===== config.mk =====
export PLATFORM = ihp-sg13g2
export DESIGN_NAME = bus_bridge_flat
export DESIGN_NICKNAME = d
export VERILOG_FILES = /design/src/rtl/bus_bridge_pkg.sv /design/src/rtl/bus_bridge_if.sv /design/src/rtl/bus_bridge_sync.sv /design/src/rtl/bus_bridge.sv /design/src/flat_wrapper.sv
export SDC_FILE = /design/constraint.sdc
export NUM_CORES = 1
export LEC_CHECK = 0
export ABC_AREA = 0
export BUFFER_PORTS_ARGS = -buffer_cell sg13g2_buf_4
export CORE_UTILIZATION = 48
export DETAILED_ROUTE_END_ITERATION = 12
export PLACE_DENSITY = 0.92
export SYNTH_ARGS = -nofsm -noshare
export SYNTH_HDL_FRONTEND = slang
export SYNTH_SLANG_ARGS = --single-unit

===== constraint.sdc =====
create_clock -name clk_100mhz -period 1.1 [get_ports clk_100mhz]
set_input_delay 0.165 -clock clk_100mhz [delete_from_list [all_inputs] [get_ports clk_100mhz]]
set_output_delay 0.165 -clock clk_100mhz [all_outputs]
set_load 0.05 [all_outputs]

===== src/rtl/bus_bridge_pkg.sv =====
// Shared constants and types for the CPU-to-peripheral bus bridge: region bases,
// FSM state encoding, one-hot region type and the address decoder.
package ogege_bus_pkg;

  localparam logic [8:0]  PSRAM_HI = 9'h080;
  localparam logic [24:0] TEXT_HI  = 25'h00001FE;
  localparam logic [15:0] BRAM_HI  = 16'h0000;
  localparam logic [31:0] ERR_DATA = 32'hFFFF_FFFF;

  typedef enum logic [1:0] {
    ST_IDLE  = 2'd0,
    ST_ISSUE = 2'd1,
    ST_WAIT  = 2'd2,
    ST_RESP  = 2'd3
  } bus_state_e;

  // Bit positions match the chip-select outputs: [0] PSRAM, [1] text, [2] BRAM.
  typedef enum logic [2:0] {
    REG_NONE  = 3'b000,
    REG_PSRAM = 3'b001,
    REG_TEXT  = 3'b010,
    REG_BRAM  = 3'b100
  } region_e;

  // Text sits inside the BRAM window, so it must be tested before BRAM.
  function automatic region_e decode_region(input logic [31:0] addr);
    if (addr[31:23] == PSRAM_HI) return REG_PSRAM;
    if (addr[31:7] == TEXT_HI) return REG_TEXT;
    if (addr[31:16] == BRAM_HI) return REG_BRAM;
    return REG_NONE;
  endfunction

endpackage


===== src/rtl/bus_bridge_if.sv =====
// CPU-side bus of the bridge: level-held request with a four-phase ready handshake.
interface bus_bridge_if;
  logic        stb;
  logic        we;
  logic [31:0] addr;
  logic [31:0] wdata;
  logic [31:0] rdata;
  logic        ready;
  logic        err;

  modport master (output stb, we, addr, wdata, input rdata, ready, err);
  modport slave  (input stb, we, addr, wdata, output rdata, ready, err);
endinterface


===== src/rtl/bus_bridge_sync.sv =====
// Multi-flop synchronizer with asynchronous reset to a configurable value.
module bus_sync #(
  parameter int   STAGES  = 2,
  parameter logic RST_VAL = 1'b0
) (
  input  logic clk_100mhz,
  input  logic rstn_i,
  input  logic d,
  output logic q
);

  logic [STAGES-1:0] chain;

  // NOTE: non-blocking assignment so each stage takes the previous stage's old value.
  always_ff @(posedge clk_100mhz or negedge rstn_i) begin
    if (!rstn_i) chain <= {STAGES{RST_VAL}};
    else         chain <= {chain[STAGES-2:0], d};
  end

  assign q = chain[STAGES-1];

endmodule


===== src/rtl/bus_bridge.sv =====
// Bus bridge: synchronizes the CPU strobe, decodes a one-hot chip select, pulses the
// peripheral strobe and returns read data. Optional WAIT timeout under BUS_TIMEOUT_EN.
module bus_bridge
  import ogege_bus_pkg::*;
#(
  parameter int TIMEOUT_CYCLES = 255,
  parameter int SYNC_STAGES    = 2
) (
  input  logic         clk_100mhz,
  input  logic         rstn_i,
  bus_bridge_if.slave  cpu,
  output logic         o_psram_cs,
  output logic         o_text_cs,
  output logic         o_bram_cs,
  output logic         o_per_stb,
  output logic         o_per_we,
  output logic [23:0]  o_per_addr,
  output logic [31:0]  o_per_wdata,
  input  logic [15:0]  i_psram_rdata,
  input  logic         i_psram_done,
  input  logic [7:0]   i_text_rdata,
  input  logic         i_text_done,
  input  logic [31:0]  i_bram_rdata,
  input  logic         i_bram_done
);

  localparam logic [1:0] IDLE  = ST_IDLE;
  localparam logic [1:0] ISSUE = ST_ISSUE;
  localparam logic [1:0] WAIT  = ST_WAIT;
  localparam logic [1:0] RESP  = ST_RESP;

  if (SYNC_STAGES < 2 || TIMEOUT_CYCLES < 1 || TIMEOUT_CYCLES > 65535) begin : g_bad_param
    $error("bus_bridge: SYNC_STAGES must be >= 2 and TIMEOUT_CYCLES in 1..65535");
  end

  logic        stb_sync;
  logic        stb_prev;
  logic        stb_rise;
  logic [1:0]  state;
  region_e     region;
  region_e     region_new;
  logic [2:0]  region_bits;
  logic        busy;
  logic        sel_done;
  logic [31:0] sel_rdata;
  logic [31:0] rdata_q;
  logic        ready_q;
  logic        err_q;
  logic        tmo_hit;

  // Reset high so a strobe already held through reset release never looks like an edge.
  bus_sync #(.STAGES(SYNC_STAGES), .RST_VAL(1'b1)) u_stb_sync (
    .clk_100mhz (clk_100mhz),
    .rstn_i     (rstn_i),
    .d          (cpu.stb),
    .q          (stb_sync)
  );

  always_ff @(posedge clk_100mhz or negedge rstn_i) begin
    if (!rstn_i) begin
      stb_prev <= 1'b1;
      stb_rise <= 1'b0;
    end else begin
      stb_prev <= stb_sync;
      stb_rise <= stb_sync & ~stb_prev;
    end
  end

  assign region_new  = decode_region(cpu.addr);
  assign region_bits = region;
  assign busy        = (state == ISSUE) || (state == WAIT);
  assign sel_done    = |(region_bits & {i_bram_done, i_text_done, i_psram_done});

  // NOTE: default assignment first so no path leaves sel_rdata unassigned (no latch).
  always_comb begin
    sel_rdata = '0;
    case (region)
      REG_PSRAM: sel_rdata = {16'h0000, i_psram_rdata};
      REG_TEXT:  sel_rdata = {24'h000000, i_text_rdata};
      REG_BRAM:  sel_rdata = i_bram_rdata;
      default:   sel_rdata = '0;
    endcase
  end

`ifdef BUS_TIMEOUT_EN
  localparam int TMO_W = $clog2(TIMEOUT_CYCLES + 1);
  logic [TMO_W-1:0] tmo_cnt;

  always_ff @(posedge clk_100mhz or negedge rstn_i) begin
    if (!rstn_i)            tmo_cnt <= '0;
    else if (state != WAIT) tmo_cnt <= '0;
    else                    tmo_cnt <= tmo_cnt + TMO_W'(1);
  end

  // Fires in the TIMEOUT_CYCLES-th WAIT cycle; done has priority in the FSM.
  assign tmo_hit = (state == WAIT) && (tmo_cnt == TMO_W'(TIMEOUT_CYCLES - 1));
`else
  assign tmo_hit = 1'b0;
`endif

  always_ff @(posedge clk_100mhz or negedge rstn_i) begin
    if (!rstn_i) begin
      state       <= IDLE;
      region      <= REG_NONE;
      o_per_we    <= 1'b0;
      o_per_addr  <= '0;
      o_per_wdata <= '0;
      rdata_q     <= '0;
      ready_q     <= 1'b0;
      err_q       <= 1'b0;
    end else begin
      case (state)
        IDLE: begin
          if (stb_rise) begin
            o_per_we    <= cpu.we;
            o_per_addr  <= cpu.addr[23:0];
            o_per_wdata <= cpu.wdata;
            region      <= region_new;
            if (region_new == REG_NONE) begin
              rdata_q <= '0;
              ready_q <= 1'b1;
              err_q   <= 1'b1;
              state   <= RESP;
            end else begin
              state <= ISSUE;
            end
          end
        end
        ISSUE: state <= WAIT;
        WAIT: begin
          if (sel_done) begin
            rdata_q <= o_per_we ? '0 : sel_rdata;
            ready_q <= 1'b1;
            err_q   <= 1'b0;
            state   <= RESP;
          end else if (tmo_hit) begin
            rdata_q <= ERR_DATA;
            ready_q <= 1'b1;
            err_q   <= 1'b1;
            state   <= RESP;
          end
        end
        RESP: begin
          if (!stb_sync) begin
            ready_q <= 1'b0;
            err_q   <= 1'b0;
            region  <= REG_NONE;
            state   <= IDLE;
          end
        end
        default: state <= IDLE;
      endcase
    end
  end

  assign o_per_stb  = (state == ISSUE);
  assign o_psram_cs = busy & region_bits[0];
  assign o_text_cs  = busy & region_bits[1];
  assign o_bram_cs  = busy & region_bits[2];

  assign cpu.rdata = rdata_q;
  assign cpu.ready = ready_q;
  assign cpu.err   = err_q;

endmodule


===== src/flat_wrapper.sv =====
// flat-port wrapper written by rule: the top's interface ports become plain ports
module bus_bridge_flat import ogege_bus_pkg::*;
#(
  parameter int TIMEOUT_CYCLES = 255,
  parameter int SYNC_STAGES    = 2
)
  (clk_100mhz, rstn_i, o_psram_cs, o_text_cs, o_bram_cs, o_per_stb, o_per_we, o_per_addr, o_per_wdata, i_psram_rdata, i_psram_done, i_text_rdata, i_text_done, i_bram_rdata, i_bram_done, cpu_stb, cpu_we, cpu_addr, cpu_wdata, cpu_rdata, cpu_ready, cpu_err);
  bus_bridge_if cpu_i ();
  input  logic clk_100mhz;
  input  logic rstn_i;
  output logic o_psram_cs;
  output logic o_text_cs;
  output logic o_bram_cs;
  output logic o_per_stb;
  output logic o_per_we;
  output logic [23:0] o_per_addr;
  output logic [31:0] o_per_wdata;
  input  logic [15:0] i_psram_rdata;
  input  logic i_psram_done;
  input  logic [7:0] i_text_rdata;
  input  logic i_text_done;
  input  logic [31:0] i_bram_rdata;
  input  logic i_bram_done;
  input wire logic [$bits(cpu_i.stb)-1:0] cpu_stb;
  input wire logic [$bits(cpu_i.we)-1:0] cpu_we;
  input wire logic [$bits(cpu_i.addr)-1:0] cpu_addr;
  input wire logic [$bits(cpu_i.wdata)-1:0] cpu_wdata;
  output wire logic [$bits(cpu_i.rdata)-1:0] cpu_rdata;
  output wire logic [$bits(cpu_i.ready)-1:0] cpu_ready;
  output wire logic [$bits(cpu_i.err)-1:0] cpu_err;
  assign cpu_i.stb = cpu_stb;
  assign cpu_i.we = cpu_we;
  assign cpu_i.addr = cpu_addr;
  assign cpu_i.wdata = cpu_wdata;
  assign cpu_rdata = cpu_i.rdata;
  assign cpu_ready = cpu_i.ready;
  assign cpu_err = cpu_i.err;
  bus_bridge #(.TIMEOUT_CYCLES(TIMEOUT_CYCLES), .SYNC_STAGES(SYNC_STAGES)) u_core (.clk_100mhz(clk_100mhz), .rstn_i(rstn_i), .cpu(cpu_i), .o_psram_cs(o_psram_cs), .o_text_cs(o_text_cs), .o_bram_cs(o_bram_cs), .o_per_stb(o_per_stb), .o_per_we(o_per_we), .o_per_addr(o_per_addr), .o_per_wdata(o_per_wdata), .i_psram_rdata(i_psram_rdata), .i_psram_done(i_psram_done), .i_text_rdata(i_text_rdata), .i_text_done(i_text_done), .i_bram_rdata(i_bram_rdata), .i_bram_done(i_bram_done));
endmodule

==> flow_summary.yaml, run 1 <==
logic_synthesis:
  synth-seq-cells: 100
  yosysTopAreaCell: "dfrbpq_1"
  yosys_warnings: 1
  yosys-top-cells-area: "dfrbpq_1, mux2_1, a22oi_1"
  synth_cells: 339
  mappedNetlistArea_um2: 7950
  syn_area_per_cell_um2: 23.5
  yosys.cell_types.count: 24
  yosysSeqAreaShare_pct: 61.6
  syn_nets: 466
  synthFlopType: "dfrbpq_1"
  synth_top_area_share_pct: 61.6
  synthTopCellsByCount: "dfrbpq_1, mux2_1, and2_1, a22oi_1, nand2_1"
  synth.most_common_cell: "dfrbpq_1"
finish:
  final_area_um2: 13000
  utilization_pct: 81.2
  drive_above_1_share_pct: 43.0
  area_growth_pct: 63.3
  diodes: 0
  fin_nets: 793
setup_path:
  cp_max_fo: 3
  crit_path_max_incr_delay_ns: 0.19
  path_cells: "nor2b_2 -> nand2b_1 -> and2_1 -> buf_8"
  ff2ff_path_depth: 7
  cp.arrival_ns: 0.93
  required_ns: 0.94
  worstSetupPathType: "reg -> out"
  cp-end-kind: "primary output"
  reg2reg_slack_ns: 0.001
  rr_endpoint: "u_core.cpu.rdata[11]"
  startpoint_type: "register"
  cpMaxStageDelayCell: "dfrbpq_2"
  r2r-start: "u_core.region[2]"
drt:
  vias: 3903
  ant_nets: 0
  drt_iter0_markers: 290
  dr.pass1.iters: 4
  avgRoutedWirePerCell_um: 34.6
  drt-total-wl_mm: 23.4
  viasPerCell: 5.77
  drcViolationCount: 0
sta:
  min_period_ns: 1.10
  setup_viol: 0
  rsz0062_at_grt: "yes"
  post-route-period-util_pct: 99.9
  fmax_mhz: 910
  clock_skew_ns: 0.00217
  worstMarginPinSlew_ns: 0.260
  drv_slew: 0
  hold-worst-slack_ns: 0.0214
  drv_fanout: 1
  slew_headroom_pct: 89.6
  hold_violations: 0
clocking:
  clkSinkCount: 100
  root_buffer: "buf_4"
  clk_pin_slew_ns: 0.04
  cts.path.max_buffers: 2
  cts_tree: "done"
  clk_latency_ns: 0.34
  cts_made_buffers: 17
  h-tree-depth: 4
floorplanning:
  die_h_um: 164
  fp-row-count: 33
  tapCellCount: 0
  core_area_um2: 16000
  dieArea_um2: 26800
  io_pins: 222
  initial_utilization_pct: 49.7
  die_w_um: 164
power_and_ir_drop:
  irDropWorstVdd_mv: 14.7
  p_total_mw: 14.8
  cellPowerDensity_nw_per_um2: 1140
  p_leak_nw: 354
global_routing:
  grt_max_degree: 17
  grt.metal3_usage_pct: 15.0
  grt-ovfl-total: 0
  metal2_usage_pct: 27.6
  grt-busiest-layer: "Metal2"
  grt_pass1_wl_mm: 29.9
  use_metal4_pct: 0.0685
  antenna_found_initial: 0
  grt_pass1_vias: 3862
  grt_use_total_pct: 10.3
placed_design:
  port_buffers: 221
  gp_congestion: 0.591
  dp_hpwl_mm: 16.8
  place_area_um2: 11600
run_status:
  violations: "fanout limit"
  status: "finished with violations"
flow_run:
  maxCapViolCount: 0
hold_path:
  hp-start: "cpu_wdata[2]"
  whs_path_depth: 2
  holdCritPathClass: "in -> reg"
  hold_end: "u_core.o_per_wdata[2]"
layout make-up:
class                           count  area (µm²)
Multi-Input combinational cell    209        2790
Clock buffer                       17         392
Fill cell                         478        3000
Sequential cell                   100        4910
Inverter                           13        74.4
Timing Repair Buffer              325        4760
Clock inverter                     12        65.3
flip-flops by register name, summed over array words and instances, names as in the netlist:
name                     cells
u_core.o_per_wdata          32
u_core.cpu.ready             1
u_core.u_stb_sync.chain      2
u_core.cpu.rdata            32
u_core.state                 2
u_core.region                3
u_core.stb_prev              1
u_core.cpu.err               1
u_core.stb_rise              1
u_core.o_per_addr           24
u_core.o_per_we              1
repair_timing:
action	in CTS	in global routing
setup endpoints to repair	10	31
pin swaps	3	10
gates resized for setup	12	21
setup buffers	2	6
hold buffers	1	39
endpoints found under the hold margin	1	39
per-stage QoR:
step | cells | setup TNS (ns) | setup slack [ns]
global route | 676 | -0.906 | -0.0773
CTS | 631 | -0.0361 | -0.0136
detailed placement | 599 | -2.18 | -0.0980
global placement | 599 | -0.674 | -0.0298
finish | 676 | 0 | 0.00124
floorplan | 339 | -0.0171 | -0.00569
per-layer routing:
layer / wire length, µm / part of all wire [%] / vias up
Metal4: 848 / 3.6 / 3
Metal3: 9060 / 39 / 114
Metal1: - / - / 1952
Metal2: 13400 / 58 / 1834
Metal5: 20 / 0.086 / -
cells by family (layout without fill, tap and decap cells):
kind of cell,count (synthesis),after routing,share of synthesized area [%]
muxes,89,89,20.3
DFF,100,100,61.6
AOI/OAI and AO/OA,41,41,5.22
buffers and inverters,30,367,3.45
and+or+nand+nor,79,79,9.42
report_power, final:
part           switching, mW  internal (mW)
clock                  0.944           1.13
sequential             0.527           6.47
combinational           3.04           2.66
critical path, delay by kind of cell, from the launching register on:
| kind | cells | cell delay [ns] |
|---|---|---|
| AND/OR/NAND/NOR | 3 | 0.31 |
| flip-flops | 1 | 0.19 |
| buffers and inverters | 1 | 0.09 |
how the worst max path moves through the flow:
stage	depth (start not counted)	slack (ns)	from	end
2_1_floorplan	4	-0.006	u_core.state[0]	o_bram_cs
3_3_place_gp	8	-0.03	cpu_addr[19]	u_core.cpu.rdata[27]
3_5_place_dp	8	-0.1	cpu_addr[23]	u_core.cpu.rdata[9]
4_1_cts	4	-0.01	u_core.state[0]	o_text_cs
5_1_grt	4	-0.08	u_core.state[0]	o_bram_cs
6_report	4	0.001	u_core.state[0]	o_psram_cs
cells in the final DEF (no fill, tap or decap):
master,count
dfrbpq_2,5
a21oi_1,10
nor2b_2,1
buf_8,30
nand2_1,14
nand3_1,5
inv_1,23
o21ai_1,10
buf_1,27
nand2_2,1
nor4_1,2
nand2b_2,1
nand4_1,3
a21oi_2,2
nor2b_1,3
a22oi_1,18
buf_16,4
and2_1,21
or2_1,12
nor2_1,5
dlygate4sd3_1,40
dfrbpq_1,95
mux2_1,89
buf_2,16
a221oi_1,1
inv_2,2
buf_4,225
nor4_2,4
nor3_1,2
nand2b_1,5
No activity file was read; power rests on OpenSTA's default activity.
==> run 2, diff against run 1 <==
--- a/config.mk
+++ b/config.mk
@@ -12,4 +12,5 @@
 export PLACE_DENSITY = 0.92
 export SYNTH_ARGS = -nofsm -noshare
 export SYNTH_HDL_FRONTEND = slang
+export SYNTH_HIERARCHICAL = 1
 export SYNTH_SLANG_ARGS = --single-unit
==> run 2 against run 1 <==
The run ends with fanout limit, setup timing unresolved. Hold slack improved by 0.0022 ns. Clock skew rose by 0.0011 ns. Setup slack got worse by 0.20 ns. Global-route usage rose by 0.50 points. Power rose by 9.2%. Sequential share of layout area fell by 1.3 points. Clock power barely moved. Routed wire length rose by 0.60%. Utilization rose by 3.8 points. Critical endpoint is now u_core/cpu.rdata[11].
==> flow_summary.yaml, run 2 <==
logic_synthesis:
  synth_cells: 355
  yosys-top-cells-area: "dfrbpq_1, mux2_1, o21ai_1"
  yosysSeqAreaShare_pct: 63.0
  synth.most_common_cell: "dfrbpq_1"
  synthFlopType: "dfrbpq_1"
  yosys_warnings: 5
  yosys.cell_types.count: 29
  syn_area_per_cell_um2: 21.9
  synth_top_area_share_pct: 63.0
  synthTopCellsByCount: "dfrbpq_1, mux2_1, inv_1, o21ai_1, a22oi_1"
  synth-seq-cells: 100
  mappedNetlistArea_um2: 7780
  yosysTopAreaCell: "dfrbpq_1"
  syn_nets: 482
drt:
  drt_iter0_markers: 292
  avgRoutedWirePerCell_um: 32.7
  drcViolationCount: 0
  ant_nets: 0
  metal3WireLength_mm: 8.83
  drt-total-wl_mm: 23.5
  dr.pass1.iters: 4
  wl_metal4_mm: 1.07
  vias: 4165
  viasPerCell: 5.80
  wl_metal2_mm: 13.6
sta:
  clock_skew_ns: 0.00330
  hold_violations: 0
  post-route-period-util_pct: 118
  drv_fanout: 1
  drv_slew: 0
  slew_headroom_pct: 88.4
  min_period_ns: 1.30
  rsz0062_at_grt: "yes"
  worstMarginPinSlew_ns: 0.290
  hold-worst-slack_ns: 0.0236
  fmax_mhz: 772
  setup_viol: 38
  final.setup.worst_slack_ns: -0.195
setup_path:
  required_ns: 1.30
  critical-path-top-delay-family: "buffers and inverters"
  cp-end-kind: "register"
  worstSetupPathType: "reg -> reg"
  reg2reg_slack_ns: -0.20
  r2r-start: "u_core/region[0]"
  cp.arrival_ns: 1.50
  cpMaxStageDelayCell: "a221oi_1"
  ff2ff_path_depth: 9
  startpoint_type: "register"
  rr_endpoint: "u_core/cpu.rdata[11]"
  path_cells: "and2_1 -> a221oi_1 -> a221oi_1 -> buf_4 -> buf_8 -> buf_16 -> buf_8 -> nor2_2 -> a21oi_1"
  crit_path_max_incr_delay_ns: 0.24
  cp_max_fo: 8
  path_buf_inv: 4
hold_path:
  whs_path_depth: 3
  hp-start: "i_bram_rdata[18]"
  holdCritPathClass: "in -> reg"
  hold_end: "u_core/cpu.rdata[18]"
flow_run:
  maxCapViolCount: 0
finish:
  area_growth_pct: 72.7
  layout.cells.most_common_list: "buf_4, dfrbpq_1, mux2_1"
  final_cells: 718
  seqCellArea_um2: 4900
  fin_nets: 835
  multi_input_area_um2: 2590
  drive_above_1_share_pct: 43.5
  diodes: 0
  utilization_pct: 85.0
  fillers: 459
  final_common_cell: "buf_4"
floorplanning:
  fp-row-count: 33
  tapCellCount: 0
  die_w_um: 162
  die_h_um: 162
  initial_utilization_pct: 49.2
  io_pins: 222
  dieArea_um2: 26300
  core_area_um2: 15800
global_routing:
  grt_max_degree: 17
  grt_pass1_vias: 4120
  antenna_found_initial: 0
  grt-ovfl-total: 0
  grt_use_total_pct: 10.8
  grt_pass1_wl_mm: 31.5
clocking:
  cts.path.max_buffers: 2
  root_buffer: "buf_4"
  h-tree-depth: 4
  clkSinkCount: 100
  cts_made_buffers: 17
  cts_tree: "done"
  clk_pin_slew_ns: 0.04
  clk_latency_ns: 0.33
run_status:
  violations: "fanout limit, setup timing"
  status: "finished with violations"
power_and_ir_drop:
  irDropWorstVdd_mv: 16.1
  cellPowerDensity_nw_per_um2: 1200
  p_leak_nw: 323
placed_design:
  dp_cells: 628
  gp_congestion: 0.588
  port_buffers: 221
  dp_hpwl_mm: 17.0
-- run 2: cell count changes in the layout (fill, tap and decap cells not counted), moves of 6 or more --
| cell | before | now |
|---|---|---|
| nor2_1 | 5 | 13 |
| nand3_1 | 5 | 18 |
| and2_1 | 21 | 5 |
| o21ai_1 | 10 | 24 |
| inv_1 | 23 | 36 |
| mux2_1 | 89 | 62 |
| a21oi_1 | 10 | 16 |
| buf_8 | 30 | 43 |
| dlygate4sd3_1 | 40 | 48 |
-- run 2: cells by family (layout without fill, tap and decap cells) --
group / after synthesis / count (layout) / share of synthesized area, %
multiplexers: 62 / 62 / 14.5
flip-flops: 100 / 100 / 63.0
AO/OA/AOI/OAI: 67 / 67 / 8.60
AND/OR/NAND/NOR: 81 / 81 / 9.52
buffers and inverters: 45 / 408 / 4.41
-- run 2: layout make-up --
class / instances / share of cell area [%]
multi-input combinational: 210 / 19.2
sequential: 100 / 36.5
clock inverter: 12 / 0.486
inverter: 26 / 1.08
timing repair buffer: 353 / 39.8
clock buffer: 17 / 2.92
-- run 2: how the worst max path moves through the flow --
stage,startpoint,slack (ns),endpoint,cells past startpoint
after floorplan,u_core/state[0],-0.03,u_core/cpu.rdata[12],7
after CTS,u_core/state[1],-0.12,o_psram_cs,6
after global placement,cpu_addr[26],-0.14,u_core/cpu.rdata[28],9
final,u_core/region[0],-0.20,u_core/cpu.rdata[11],9
after detailed placement,cpu_addr[26],-0.22,u_core/cpu.rdata[13],9
after global routing,u_core/region[0],-0.24,u_core/cpu.rdata[11],9
-- run 2: what timing repair did --
| action | in CTS | in global routing |
|---|---|---|
| setup buffers | 16 | 3 |
| hold buffers | 10 | 38 |
| pin swaps | 19 | 7 |
| setup endpoints to repair | 28 | 84 |
| gates cloned | 0 | 0 |
| resized for setup | 35 | 22 |
| hold endpoints to repair | 10 | 38 |
-- run 2: per-layer routing --
layer / track usage (%) / vias to the layer above / share of wire, %
Metal5: 0 / - / 0.068
Metal4: 0.380 / 3 / 4.6
Metal3: 15.1 / 134 / 38
Metal2: 29.6 / 1984 / 58
Metal1: - / 2044 / -
-- run 2: tightest hold or removal path, cell delays in order --
cell and delay (ns):
buf_4 0.06, nand3_1 0.04, o21ai_1 0.05
-- run 2: stage by stage --
| stage | power, mW | worst slack (ns) | area, µm² | TNS, ns |
|---|---|---|---|---|
| final | 16.1 | -0.195 | 13400 | -4.80 |
| after global routing | 16.7 | -0.245 | 13400 | -6.74 |
| after CTS | 15.7 | -0.124 | 12600 | -1.43 |
| after detailed placement | 13.1 | -0.218 | 11600 | -5.37 |
| after global placement | 13.0 | -0.144 | 11600 | -3.86 |
| after floorplan | 10.5 | -0.0324 | 7790 | -0.437 |
-- run 2: report_power, final --
| part | total, mW | switching [mW] | internal, mW |
|---|---|---|---|
| registers | 7.27 | 0.534 | 6.73 |
| clock network | 2.06 | 0.925 | 1.13 |
| logic | 6.82 | 3.60 | 3.22 |
